===== src/rtl/video_timing_gen.sv =====
// video_timing_gen
// ----------------
// Parametrised raster timing generator for the pixel clock domain. It produces
// pixel/line counters, sync pulses, an active-video flag and line/frame start
// markers for any video mode set through the parameters.
//
// All outputs come from one register stage. The flags are computed from the
// next counter values and registered alongside the counters, so every output
// on a given cycle describes the same (h_count, v_count) position.
//
// Ports:
//   rfr_clk      pixel clock (single clock domain)
//   reset        asynchronous, active-high reset; counters return to (0,0)
//   pix_ce       pixel advance enable; every register holds while low
//   h_sync       horizontal sync, asserted level = H_SYNC_POL
//   v_sync       vertical sync, asserted level = V_SYNC_POL (line-granular)
//   h_count      pixel index 0..H_TOTAL-1
//   v_count      line index 0..V_TOTAL-1
//   video_on     high while the current position is visible
//   line_start   level marker, high while h_count == 0
//   frame_start  level marker, high while (h_count, v_count) == (0,0)
//   frame_count  16-bit completed-frame counter (VTG_FRAME_CNT_EN only)
//
// Optional feature macro: VTG_FRAME_CNT_EN adds the frame_count port and
// register. Without it the port and logic are absent.
module video_timing_gen #(
  parameter int H_ACTIVE   = 640,
  parameter int H_FP       = 16,
  parameter int H_SYNC     = 96,
  parameter int H_BP       = 48,
  parameter int V_ACTIVE   = 480,
  parameter int V_FP       = 10,
  parameter int V_SYNC     = 2,
  parameter int V_BP       = 33,
  parameter int H_SYNC_POL = 0,
  parameter int V_SYNC_POL = 0,
  parameter int CNT_W      = 12
) (
  input  logic             rfr_clk,
  input  logic             reset,
  input  logic             pix_ce,
  output logic             h_sync,
  output logic             v_sync,
  output logic [CNT_W-1:0] h_count,
  output logic [CNT_W-1:0] v_count,
  output logic             video_on,
  output logic             line_start,
  output logic             frame_start
`ifdef VTG_FRAME_CNT_EN
  ,
  output logic [15:0]      frame_count
`endif
);

  localparam int H_TOTAL      = H_ACTIVE + H_FP + H_SYNC + H_BP;
  localparam int V_TOTAL      = V_ACTIVE + V_FP + V_SYNC + V_BP;
  localparam int H_SYNC_START = H_ACTIVE + H_FP;
  localparam int H_SYNC_END   = H_SYNC_START + H_SYNC;
  localparam int V_SYNC_START = V_ACTIVE + V_FP;
  localparam int V_SYNC_END   = V_SYNC_START + V_SYNC;

  localparam logic [CNT_W-1:0] H_LAST = CNT_W'(H_TOTAL - 1);
  localparam logic [CNT_W-1:0] V_LAST = CNT_W'(V_TOTAL - 1);

  localparam logic H_POL = (H_SYNC_POL != 0);
  localparam logic V_POL = (V_SYNC_POL != 0);

  // Refuse to elaborate a mode whose counters cannot hold the totals or that
  // has an empty region.
  if (H_ACTIVE == 0 || H_FP == 0 || H_SYNC == 0 || H_BP == 0 ||
      V_ACTIVE == 0 || V_FP == 0 || V_SYNC == 0 || V_BP == 0 ||
      CNT_W == 0 ||
      longint'(H_TOTAL) > (longint'(1) << CNT_W) ||
      longint'(V_TOTAL) > (longint'(1) << CNT_W)) begin : g_bad_params
    $error("video_timing_gen: zero parameter or total exceeds 2**CNT_W");
  end

  logic             h_wrap;
  logic             v_wrap;
  logic [CNT_W-1:0] h_next;
  logic [CNT_W-1:0] v_next;
  logic             video_on_next;
  logic             h_sync_next;
  logic             v_sync_next;
  int               h_n;
  int               v_n;

  // Next counter position plus the flags for that position. With pix_ce low
  // the next state equals the current one, so the flags are stable too.
  // v_count only moves on the h wrap, which keeps v_sync line-granular.
  always_comb begin
    h_wrap = (h_count == H_LAST);
    v_wrap = (v_count == V_LAST);
    h_next = h_count;
    v_next = v_count;
    if (pix_ce) begin
      if (h_wrap) begin
        h_next = '0;
        v_next = v_wrap ? '0 : v_count + 1'b1;
      end else begin
        h_next = h_count + 1'b1;
      end
    end

    h_n = int'(h_next);
    v_n = int'(v_next);
    video_on_next = (h_n < H_ACTIVE) && (v_n < V_ACTIVE);
    h_sync_next   = ((h_n >= H_SYNC_START) && (h_n < H_SYNC_END)) ? H_POL : ~H_POL;
    v_sync_next   = ((v_n >= V_SYNC_START) && (v_n < V_SYNC_END)) ? V_POL : ~V_POL;
  end

  // Single register stage for counters and flags. Reset lands on (0,0),
  // which is visible, a line start and a frame start, outside both syncs.
  always_ff @(posedge rfr_clk or posedge reset) begin
    if (reset) begin
      h_count     <= '0;
      v_count     <= '0;
      video_on    <= 1'b1;
      line_start  <= 1'b1;
      frame_start <= 1'b1;
      h_sync      <= ~H_POL;
      v_sync      <= ~V_POL;
    end else if (pix_ce) begin
      h_count     <= h_next;
      v_count     <= v_next;
      video_on    <= video_on_next;
      line_start  <= (h_next == '0);
      frame_start <= (h_next == '0) && (v_next == '0);
      h_sync      <= h_sync_next;
      v_sync      <= v_sync_next;
    end
  end

`ifdef VTG_FRAME_CNT_EN
  // Counts completed frames: bumps on the edge leaving the last pixel of the
  // last line and wraps naturally at 16 bits. Only written on that edge.
  always_ff @(posedge rfr_clk or posedge reset) begin
    if (reset) begin
      frame_count <= '0;
    end else if (pix_ce && h_wrap && v_wrap) begin
      frame_count <= frame_count + 16'd1;
    end
  end
`endif

endmodule


===== config.mk =====
export PLATFORM = ihp-sg13g2
export DESIGN_NAME = video_timing_gen
export DESIGN_NICKNAME = d
export VERILOG_FILES = /design/src/rtl/video_timing_gen.sv
export SDC_FILE = /design/constraint.sdc
export NUM_CORES = 1
export LEC_CHECK = 0
export BUFFER_PORTS_ARGS = -buffer_cell sg13g2_buf_4
export CAP_MARGIN = 20
export CORE_MARGIN = 24
export CORE_UTILIZATION = 45
export CTS_CLUSTER_DIAMETER = 50
export DETAILED_ROUTE_END_ITERATION = 10
export PLACE_DENSITY = 0.67
export RECOVER_POWER = 100
export SETUP_SLACK_MARGIN = 0.3
export SYNTH_ARGS = -nofsm -noshare
export SYNTH_HDL_FRONTEND = slang
export SYNTH_SLANG_ARGS = --single-unit

===== constraint.sdc =====
create_clock -name rfr_clk -period 1.7 [get_ports rfr_clk]
set_clock_uncertainty 0.1 [all_clocks]
set_input_delay 0 -clock rfr_clk [delete_from_list [all_inputs] [get_ports rfr_clk]]
set_output_delay 0 -clock rfr_clk [all_outputs]
set_load 0.005 [all_outputs]

==> flow_metrics.py, run 1 <==
metrics = {
    "outcome": {
        "status": "complete, no violations",
    },
    "power": {
        "switching_share_pct": 21.1,
        "leakage_nw": 158,
        "p_per_area_nw_per_um2": 475,
        "irDropWorstVdd_mv": 4.39,
        "p_sw_w": 0.000382,
        "power.internal_w": 0.00142,
        "sequentialPowerShare_pct": 59.4,
        "pwr-share-clk_pct": 22.4,
        "p_comb_share_pct": 18.2,
    },
    "worst_setup_path": {
        "crit_fanout": 4,
        "max_stage_delay_ns": 0.20,
        "cp_slowest_cell": "dfrbpq_1",
        "critPathTopFamily": "simple AND/OR/NAND/NOR gates",
        "crit_required_ns": 1.69,
        "path_cells": "nor3_2, nand4_1, buf_4, buf_1, nor3_1, buf_1, nor2b_1, nor2_1, nor3_1, a22oi_1",
        "critPathLaunchType": "flip-flop",
        "crit_path_end_kind": "flip-flop",
        "crit_start": "h_count[7]",
        "worst-path-buf-inv": 3,
        "cp.arrival_ns": 1.50,
        "crit_type": "flip-flop to flip-flop",
        "r2r-start": "h_count[7]",
    },
    "placed_design": {
        "port_buffers": 31,
        "placed_area_um2": 3330,
        "dp_cells": 209,
        "place.gp.congestion": 0.509,
        "hpwlAfterDp_mm": 4.31,
    },
    "synthesis": {
        "yosysTopAreaCellShare_pct": 50.3,
        "synth_top_cell_by_area": "dfrbpq_1",
        "yosysUniqueCellTypes": 29,
        "seq_area_frac_synth_pct": 50.3,
        "yosys-top-cells-area": "dfrbpq_1 (50%), xnor2_1 (7.2%), nand2_1 (4.6%)",
        "ys_ff_latch": 29,
        "synth_area_per_cell_um2": 16.7,
        "synthCells": 169,
        "yosys_warnings": 1,
        "syn_nets": 172,
        "synth_ff_type": "dfrbpq_1",
        "syn-cell-area_um2": 2830,
    },
    "floorplan": {
        "die_w_um": 127,
        "coreArea_um2": 5990,
        "start_util_pct": 47.2,
        "die_y_um": 127,
        "die_area_um2": 16200,
        "row_count": 20,
        "taps": 0,
        "io_pins": 32,
    },
    "layout": {
        "final_common_cell": "buf_1",
        "area_delta_synth_final_pct": 34.3,
        "fin_nets": 253,
        "num_antenna_cells": 0,
        "mostFrequentLayoutCells": "buf_1 (38), dfrbpq_1 (26), dlygate4sd2_1 (23), buf_4 (18), nand2_1 (16)",
        "n_fill_cell": 306,
        "fin_area_um2": 3800,
        "stdcell_count": 255,
        "layout-drive-gt1-share_pct": 13.7,
        "utilization_pct": 63.4,
    },
    "grt": {
        "grt_use_total_pct": 5.55,
        "grt_overflow": 0,
        "grt_pass1_wl_mm": 9.66,
        "grt_max_degree": 9,
        "antenna_found_initial": 0,
        "grt_pass1_vias": 1474,
    },
    "detailed_routing": {
        "vias": 1497,
        "drt-total-wl_mm": 6.17,
        "routedWlPerCell_um": 24.2,
        "metal3_length_mm": 2.57,
        "drc": 0,
        "wl_metal4_um": 148,
        "ant_nets": 0,
        "dr.pass1.iters": 4,
        "wl_metal2_mm": 3.45,
        "viasPerCell": 5.87,
        "first_iter_violations": 138,
    },
    "sta": {
        "period_minus_slack_ns": 1.50,
        "finalSetupViolations": 0,
        "tightest_slew_ns": 0.250,
        "rsz0062_at_grt": "yes",
        "max_slew_margin_pct": 90.0,
        "hold_violations": 0,
        "final.setup.tns_ns": 0,
        "finalCritPeriodShare_pct": 88.4,
        "fmax_mhz": 665,
        "drv_fanout": 0,
        "slew_violations": 0,
    },
    "clock_network": {
        "cts-root-buf": "buf_4",
        "cts_sinks": 29,
        "cts_buffers": 9,
        "cts_tree": "built",
        "clk_pin_slew_worst_paths_ns": 0.04,
        "clock_latency_ns": 0.23,
        "cts_buffer_depth": 2,
        "htree_levels": 3,
    },
    "min_path": {
        "hp-class": "input pin to flip-flop",
        "hp-start": "pix_ce",
    },
    "job": {
        "drv_cap": 0,
    },
}
## synthesized netlist by cell type, drive strengths merged (3+ instances only)
cell type  count
dfrbpq        29
nand2         18
xnor2         14
inv           12
a21oi         11
nor2          10
nor3          10
o21ai         10
nand3          8
nor4           7
a22oi          5
nand4          5
xor2           5
and3           4
nor2b          4
buf            3
nand2b         3
## metrics by stage
| step | setup WS [ns] | hold slack, ns | total power (W) |
|---|---|---|---|
| detailed placement | 0.121 | 0.0758 | 0.00137 |
| floorplan | 0.164 | 0.0757 | 0.00124 |
| global placement | 0.133 | 0.0717 | 0.00136 |
| CTS | 0.282 | 0.0318 | 0.00182 |
| finish | 0.197 | 0.121 | 0.00181 |
| global route | 0.0840 | 0.170 | 0.00189 |
## worst min-delay path: cells and delay by family
| kind | cells | cell delay (ns) |
|---|---|---|
| simple gates | 2 | 0.15 |
| xor+xnor | 1 | 0.07 |
| buf+inv | 2 | 0.20 |
## flip-flops by register name, indices dropped and copies added, names as in the netlist
register,cells
h_sync,1
frame_start,1
h_count,12
line_start,1
v_count,12
video_on,1
v_sync,1
## what timing repair did
action                                 CTS  global route
gates resized for setup                 15             9
setup buffers                           18             8
setup endpoints to repair               10             8
hold buffers                             4             0
pin swaps                                8            10
endpoints found under the hold margin    3             0
## power by group through the flow
stage                     Clock [W]  Sequential, W  Combinational, W
final                      0.000404        0.00107          0.000329
after global routing       0.000446        0.00108          0.000367
after CTS                  0.000410        0.00107          0.000338
after detailed placement          0        0.00111          0.000255
after global placement            0        0.00110          0.000260
after floorplan                   0        0.00110          0.000140
## kinds of logic (layout without fill, tap and decap cells)
kind of cell              Yosys count  count (layout)  share of synthesized area [%]
and+or+nand+nor                    77              77                           25.9
DFF                                29              29                           50.3
AOI/OAI and AO/OA                  28              28                           9.56
xor gates and xnor gates           19              19                           9.76
buffers and inverters              15             101                           3.92
muxes                               1               1                          0.642
## per-layer routing
layer,GRT usage (%),part of all wire [%],vias up
Metal5,0,0,-
Metal4,0,2.4,0
Metal3,7.97,42,36
Metal2,15.1,56,676
Metal1,-,-,785
## worst paths after layout
check,endpoint,slack (ns),depth (start not counted)
setup / recovery,frame_start,0.20,10
setup reg to reg,frame_start,0.20,10
max in group asynchronous,v_count[9],1.03,3
hold / removal,h_count[7],0.12,5
min in group asynchronous,frame_start,0.17,2
hold reg to reg,h_sync,0.20,2
## area by class of cell
cell class | count | area (µm²) | share of cell area, %
clock inverters | 3 | 16.3 | 0.430
inverters | 12 | 65.3 | 1.72
clock buffers | 13 | 160 | 4.20
multi-input cells | 125 | 1330 | 34.9
flip-flops and latches | 29 | 1430 | 37.6
repair buffers | 73 | 804 | 21.2
Power figures use the tool's default switching activity.
==> inputs of run 2 (changes only) <==
--- a/config.mk
+++ b/config.mk
@@ -8,10 +8,11 @@
 export BUFFER_PORTS_ARGS = -buffer_cell sg13g2_buf_4
 export CAP_MARGIN = 20
 export CORE_MARGIN = 24
-export CORE_UTILIZATION = 45
+export CORE_UTILIZATION = 50
 export CTS_CLUSTER_DIAMETER = 50
 export DETAILED_ROUTE_END_ITERATION = 10
-export PLACE_DENSITY = 0.67
+export GPL_TIMING_DRIVEN = 0
+export PLACE_DENSITY = 0.74
 export RECOVER_POWER = 100
 export SETUP_SLACK_MARGIN = 0.3
 export SYNTH_ARGS = -nofsm -noshare
==> run 2 against run 1 <==
Core utilization grew 14 points. Sequential share of layout area shrank 3.3 points. Clock power is essentially flat. Register-to-register slack lost 0.11 ns. Maximum frequency shrank 7.1%. Total power grew 9.7%. Clock-buffer cell count is the same. Final cell count grew 11%. Critical path type unchanged. Largest cell class unchanged.
==> flow_metrics.py, run 2 (same netlist as run 1, synthesis figures left out) <==
metrics = {
    "floorplan": {
        "row_count": 19,
        "die_area_um2": 15200,
        "start_util_pct": 52.6,
        "taps": 0,
        "coreArea_um2": 5380,
        "die_y_um": 123,
        "io_pins": 32,
        "die_w_um": 123,
    },
    "clock_network": {
        "cts_buffer_depth": 2,
        "cts_sinks": 29,
        "clock_latency_ns": 0.22,
        "clk_pin_slew_worst_paths_ns": 0.04,
        "cts_tree": "built",
        "htree_levels": 3,
        "cts-root-buf": "buf_4",
        "cts_buffers": 9,
    },
    "sta": {
        "period_minus_slack_ns": 1.62,
        "drv_fanout": 0,
        "layout_setup_ws_ns": 0.0820,
        "slew_violations": 0,
        "finalSetupViolations": 0,
        "max_slew_margin_pct": 90.8,
        "rsz0062_at_grt": "yes",
        "fmax_mhz": 618,
        "tightest_slew_ns": 0.232,
        "hold_violations": 0,
        "finalCritPeriodShare_pct": 95.2,
    },
    "layout": {
        "mostFrequentLayoutCells": "buf_1 (56), dfrbpq_1 (27), dlygate4sd2_1 (26), inv_1 (15), buf_4 (15)",
        "final_common_cell": "buf_1",
        "n_fill_cell": 219,
        "layout-drive-gt1-share_pct": 20.1,
        "num_antenna_cells": 0,
        "area_delta_synth_final_pct": 47.1,
        "reg.largest.list": "h_count x12, v_count x12",
        "fin_nets": 281,
        "seq_area_um2": 1420,
        "stdcell_count": 283,
        "multi_input_area_um2": 1400,
    },
    "detailed_routing": {
        "dr.pass1.iters": 4,
        "ant_nets": 0,
        "routedWlPerCell_um": 25.2,
        "vias": 1698,
        "drt-total-wl_mm": 7.14,
        "drc": 0,
        "first_iter_violations": 123,
        "viasPerCell": 6.00,
    },
    "placed_design": {
        "dp_cells": 208,
        "hpwlAfterDp_mm": 4.24,
        "port_buffers": 31,
        "pre_cts_ws_ns": -0.237,
        "place.gp.congestion": 0.515,
    },
    "power": {
        "irDropWorstVdd_mv": 6.31,
        "leakage_nw": 107,
        "p_per_area_nw_per_um2": 476,
        "p_total_w": 0.00198,
    },
    "worst_setup_path": {
        "crit_type": "flip-flop to flip-flop",
        "crit_path_end_kind": "flip-flop",
        "cp_slowest_cell": "dfrbpq_1",
        "critPathTopFamily": "buffers and inverters",
        "cpMostUsedCell": "buf_1",
        "worst-path-buf-inv": 11,
        "crit_fanout": 2,
        "max_stage_delay_ns": 0.20,
        "crit_required_ns": 1.70,
        "critPathLaunchType": "flip-flop",
        "path_cells": "buf_8, buf_16, buf_2, buf_8, buf_2, nand3_1, nor2_2, buf_1, buf_1, buf_1, buf_1, buf_1, buf_1, a21oi_1, nor2b_2",
        "cp.arrival_ns": 1.62,
    },
    "grt": {
        "grt_max_degree": 9,
        "busiest_layer": "Metal2",
        "grtUsagemetal2_pct": 17.4,
        "grt_overflow": 0,
        "grt_util_metal4_pct": 0.271,
        "grt_pass1_vias": 1619,
        "grt_pass1_wl_mm": 10.7,
        "antenna_found_initial": 0,
        "grt_use_total_pct": 6.29,
        "grt_util_metal3_pct": 8.63,
    },
    "outcome": {
        "status": "complete, no violations",
    },
    "job": {
        "drv_cap": 0,
    },
    "min_path": {
        "hp-class": "input pin to asynchronous set/reset pin",
    },
}
[run 2: metal layers]
layer | wire length (µm) | vias up | part of all wire [%]
Metal5 | 0 | - | 0
Metal4 | 565 | 0 | 7.9
Metal3 | 2890 | 95 | 40
Metal2 | 3690 | 763 | 52
Metal1 | - | 840 | -
[run 2: final timing paths]
path	startpoint	to	slack [ns]	cells past startpoint
setup / recovery	h_count[5]	h_count[9]	0.08	15
hold / removal	reset	v_count[9]	0.14	3
setup reg to reg	h_count[5]	h_count[9]	0.08	15
hold reg to reg	line_start	line_start	0.21	2
max in group asynchronous	reset	v_count[4]	0.79	5
min in group rfr_clk	pix_ce	h_count[10]	0.20	5
[run 2: timing repair]
item	4_1_cts	5_1_grt
hold endpoints to repair	2	0
hold buffers	1	0
endpoints found under the setup margin	17	18
gates cloned	0	0
pin swaps	18	17
setup buffers	42	16
gates resized for setup	22	19
[run 2: cell type report]
type                       count  share of cell area [%]
clock inverter                 3                   0.393
timing repair buffer          98                    25.3
clock buffer                  13                    3.84
multi-input combinational    125                    33.6
buffer                         3                    1.09
inverter                      12                    1.57
sequential                    29                    34.2
[run 2: worst register-to-register path, stage by stage, from the launching register on]
cell	delay, ns
dfrbpq_1	0.20
buf_8	0.09
buf_16	0.06
buf_2	0.08
buf_8	0.07
buf_2	0.07
nand3_1	0.13
nor2_2	0.11
buf_1	0.09
buf_1	0.06
buf_1	0.07
buf_1	0.06
buf_1	0.06
buf_1	0.07
a21oi_1	0.10
nor2b_2	0.07
[run 2: stage by stage]
step                hold slack [ns]  area [µm²]  TNS (ns)  utilization (%)
detailed placement            0.165        3340     -1.09             62.2
floorplan                    0.0757        2840         0                -
global route                  0.150        4160  -0.00905             77.3
CTS                         0.00708        3970         0             73.8
finish                        0.144        4160         0             77.3
global placement              0.157        3290   -0.0501             61.1
[run 2: report_power, final]
part / switching (W) / internal (W)
Sequential: 0.0000648 / 0.00102
Combinational: 0.000193 / 0.000296
Clock: 0.000179 / 0.000225
Total: 0.000437 / 0.00154
==> inputs of run 3 (changes only) <==
==> constraint.sdc (replaced) <==
create_clock -name rfr_clk -period 1.7 [get_ports rfr_clk]
set_clock_uncertainty 0.1 [all_clocks]
set_input_delay 0.17 -clock rfr_clk [delete_from_list [all_inputs] [get_ports rfr_clk]]
set_output_delay 0.17 -clock rfr_clk [all_outputs]
set_load 0.005 [all_outputs]
==> run 3 against run 2 <==
Sequential cell count unchanged. Global-route usage barely moved. Sequential share of layout area grew 0.24 points. Design area is 0.57% lower. Highest routed layer is now Metal5. Die area did not move. Maximum frequency shrank 0.34%. First-iteration DRC count unchanged. Total power shrank 1.6%. Wire length is 0.99% lower.
==> flow_metrics.py, run 3 (same netlist as run 1, synthesis figures left out) <==
metrics = {
    "floorplan": {
        "die_area_um2": 15200,
        "die_y_um": 123,
        "row_count": 19,
        "start_util_pct": 52.6,
        "die_w_um": 123,
        "io_pins": 32,
        "taps": 0,
        "coreArea_um2": 5380,
    },
    "worst_setup_path": {
        "cp-endpoint": "h_count[9]",
        "crit_required_ns": 1.69,
        "ff2ff_path_depth": 15,
        "path_cells": "buf_8, buf_16, buf_1, buf_2, buf_2, nand3_1, nor2_2, buf_1, buf_1, buf_1, buf_1, buf_1, buf_1, a21oi_1, nor2b_1",
        "r2r-end": "h_count[9]",
        "max_stage_delay_ns": 0.20,
        "r2r_slack_ns": 0.08,
        "cpMostUsedCell": "buf_1",
        "critPathLaunchType": "flip-flop",
        "crit_type": "flip-flop to flip-flop",
        "crit_path_end_kind": "flip-flop",
        "cp_slowest_cell": "dfrbpq_1",
        "worst-path-buf-inv": 11,
        "cp.arrival_ns": 1.62,
        "crit_start": "h_count[5]",
        "crit_fanout": 2,
        "crit_cells": 15,
        "critPathTopFamily": "buffers and inverters",
        "r2r-start": "h_count[5]",
    },
    "detailed_routing": {
        "viasPerCell": 6.10,
        "dr.pass1.iters": 4,
        "ant_nets": 0,
        "drt-total-wl_mm": 7.07,
        "routedWlPerCell_um": 25.2,
        "drc": 0,
        "vias": 1715,
        "first_iter_violations": 123,
    },
    "job": {
        "drv_cap": 0,
    },
    "clock_network": {
        "cts_tree": "built",
        "holdBufCountCts": 0,
        "cts_buffer_depth": 2,
        "clk_pin_slew_worst_paths_ns": 0.04,
        "cts_buffers": 9,
        "cts-root-buf": "buf_4",
        "clock_latency_ns": 0.22,
        "cts_sinks": 29,
        "htree_levels": 3,
    },
    "placed_design": {
        "place.gp.congestion": 0.515,
        "hpwlAfterDp_mm": 4.24,
        "port_buffers": 31,
        "pre_cts_ws_ns": -0.237,
    },
    "grt": {
        "grt_pass1_vias": 1608,
        "antenna_found_initial": 0,
        "grt_use_total_pct": 6.26,
        "grt_pass1_wl_mm": 10.6,
        "grt_max_degree": 9,
        "grt_overflow": 0,
    },
    "layout": {
        "layout-drive-gt1-share_pct": 19.2,
        "final_common_cell": "buf_1",
        "num_antenna_cells": 0,
        "area_delta_synth_final_pct": 46.3,
        "fin_nets": 279,
        "reg.largest.list": "h_count x12, v_count x12",
        "mostFrequentLayoutCells": "buf_1 (58), dfrbpq_1 (26), dlygate4sd2_1 (25), buf_4 (16), inv_1 (15)",
    },
    "min_path": {
        "hp-class": "input pin to flip-flop",
    },
    "sta": {
        "hold_violations": 0,
        "slew_violations": 0,
        "max_slew_margin_pct": 90.2,
        "finalCritPeriodShare_pct": 95.5,
        "drv_fanout": 0,
        "layout_setup_ws_ns": 0.0764,
        "tightest_slew_ns": 0.246,
        "final.setup.tns_ns": 0,
        "fmax_mhz": 616,
        "period_minus_slack_ns": 1.62,
        "finalSetupViolations": 0,
        "rsz0062_at_grt": "yes",
    },
    "power": {
        "p_per_area_nw_per_um2": 472,
        "irDropWorstVdd_mv": 6.03,
        "leakage_nw": 108,
    },
    "outcome": {
        "status": "complete, no violations",
    },
}
[run 3: cell count changes in the layout (fill, tap and decap cells not counted), sizes merged]
| cell | change |
|---|---|
| dlygate4sd2 | -1 |
| dlygate4sd3 | -1 |
[run 3: per-layer routing]
| metal | wire [µm] | GRT usage [%] | up-vias |
|---|---|---|---|
| Metal1 | - | - | 835 |
| Metal2 | 3740 | 17.2 | 774 |
| Metal3 | 2730 | 8.49 | 101 |
| Metal4 | 575 | 0.451 | 5 |
| Metal5 | 19 | 0 | - |
[run 3: stage by stage]
step	area, µm²	instances	hold slack (ns)	utilization, %	power, W
2_1_floorplan	2840	169	0.175	-	0.00124
3_3_place_gp	3290	200	0.188	61.1	0.00137
3_5_place_dp	3340	208	0.191	62.2	0.00139
4_1_cts	3950	266	0.116	73.5	0.00191
5_1_grt	4140	281	0.130	76.9	0.00204
6_report	4140	281	0.131	76.9	0.00195
[run 3: area by class of cell]
class / count / area [µm²]
Buffer: 3 / 45.4
Multi-Input combinational cell: 125 / 1380
Fill cell: 225 / 1240
Clock inverter: 3 / 16.3
Inverter: 12 / 65.3
Timing Repair Buffer: 96 / 1040
Clock buffer: 13 / 160
Sequential cell: 29 / 1430
[run 3: worst reg2reg max path, stage by stage (launching register included)]
cell,delay [ns]
dfrbpq_1,0.20
buf_8,0.08
buf_16,0.06
buf_1,0.08
buf_2,0.09
buf_2,0.08
nand3_1,0.11
nor2_2,0.10
buf_1,0.09
buf_1,0.07
buf_1,0.06
buf_1,0.06
buf_1,0.07
buf_1,0.07
a21oi_1,0.08
nor2b_1,0.09
[run 3: how the worst min path moves through the flow]
stage | startpoint | end | slack, ns | depth (start not counted)
floorplan | line_start | line_start | 0.17 | 2
global placement | line_start | line_start | 0.19 | 2
detailed placement | h_count[2] | h_count[2] | 0.19 | 1
CTS | pix_ce | h_count[2] | 0.12 | 4
global route | pix_ce | h_count[2] | 0.13 | 4
finish | pix_ce | h_count[2] | 0.13 | 4
[run 3: power by group]
part / switching [W] / total (W) / internal [W]
clock network: 0.000178 / 0.000403 / 0.000225
registers: 0.0000579 / 0.00108 / 0.00102
logic: 0.000191 / 0.000464 / 0.000273
total: 0.000427 / 0.00195 / 0.00152
[run 3: timing repair]
action,in CTS,in global routing
setup endpoints to repair,17,18
pin swaps,18,15
setup buffers,42,15
resized for setup,22,19
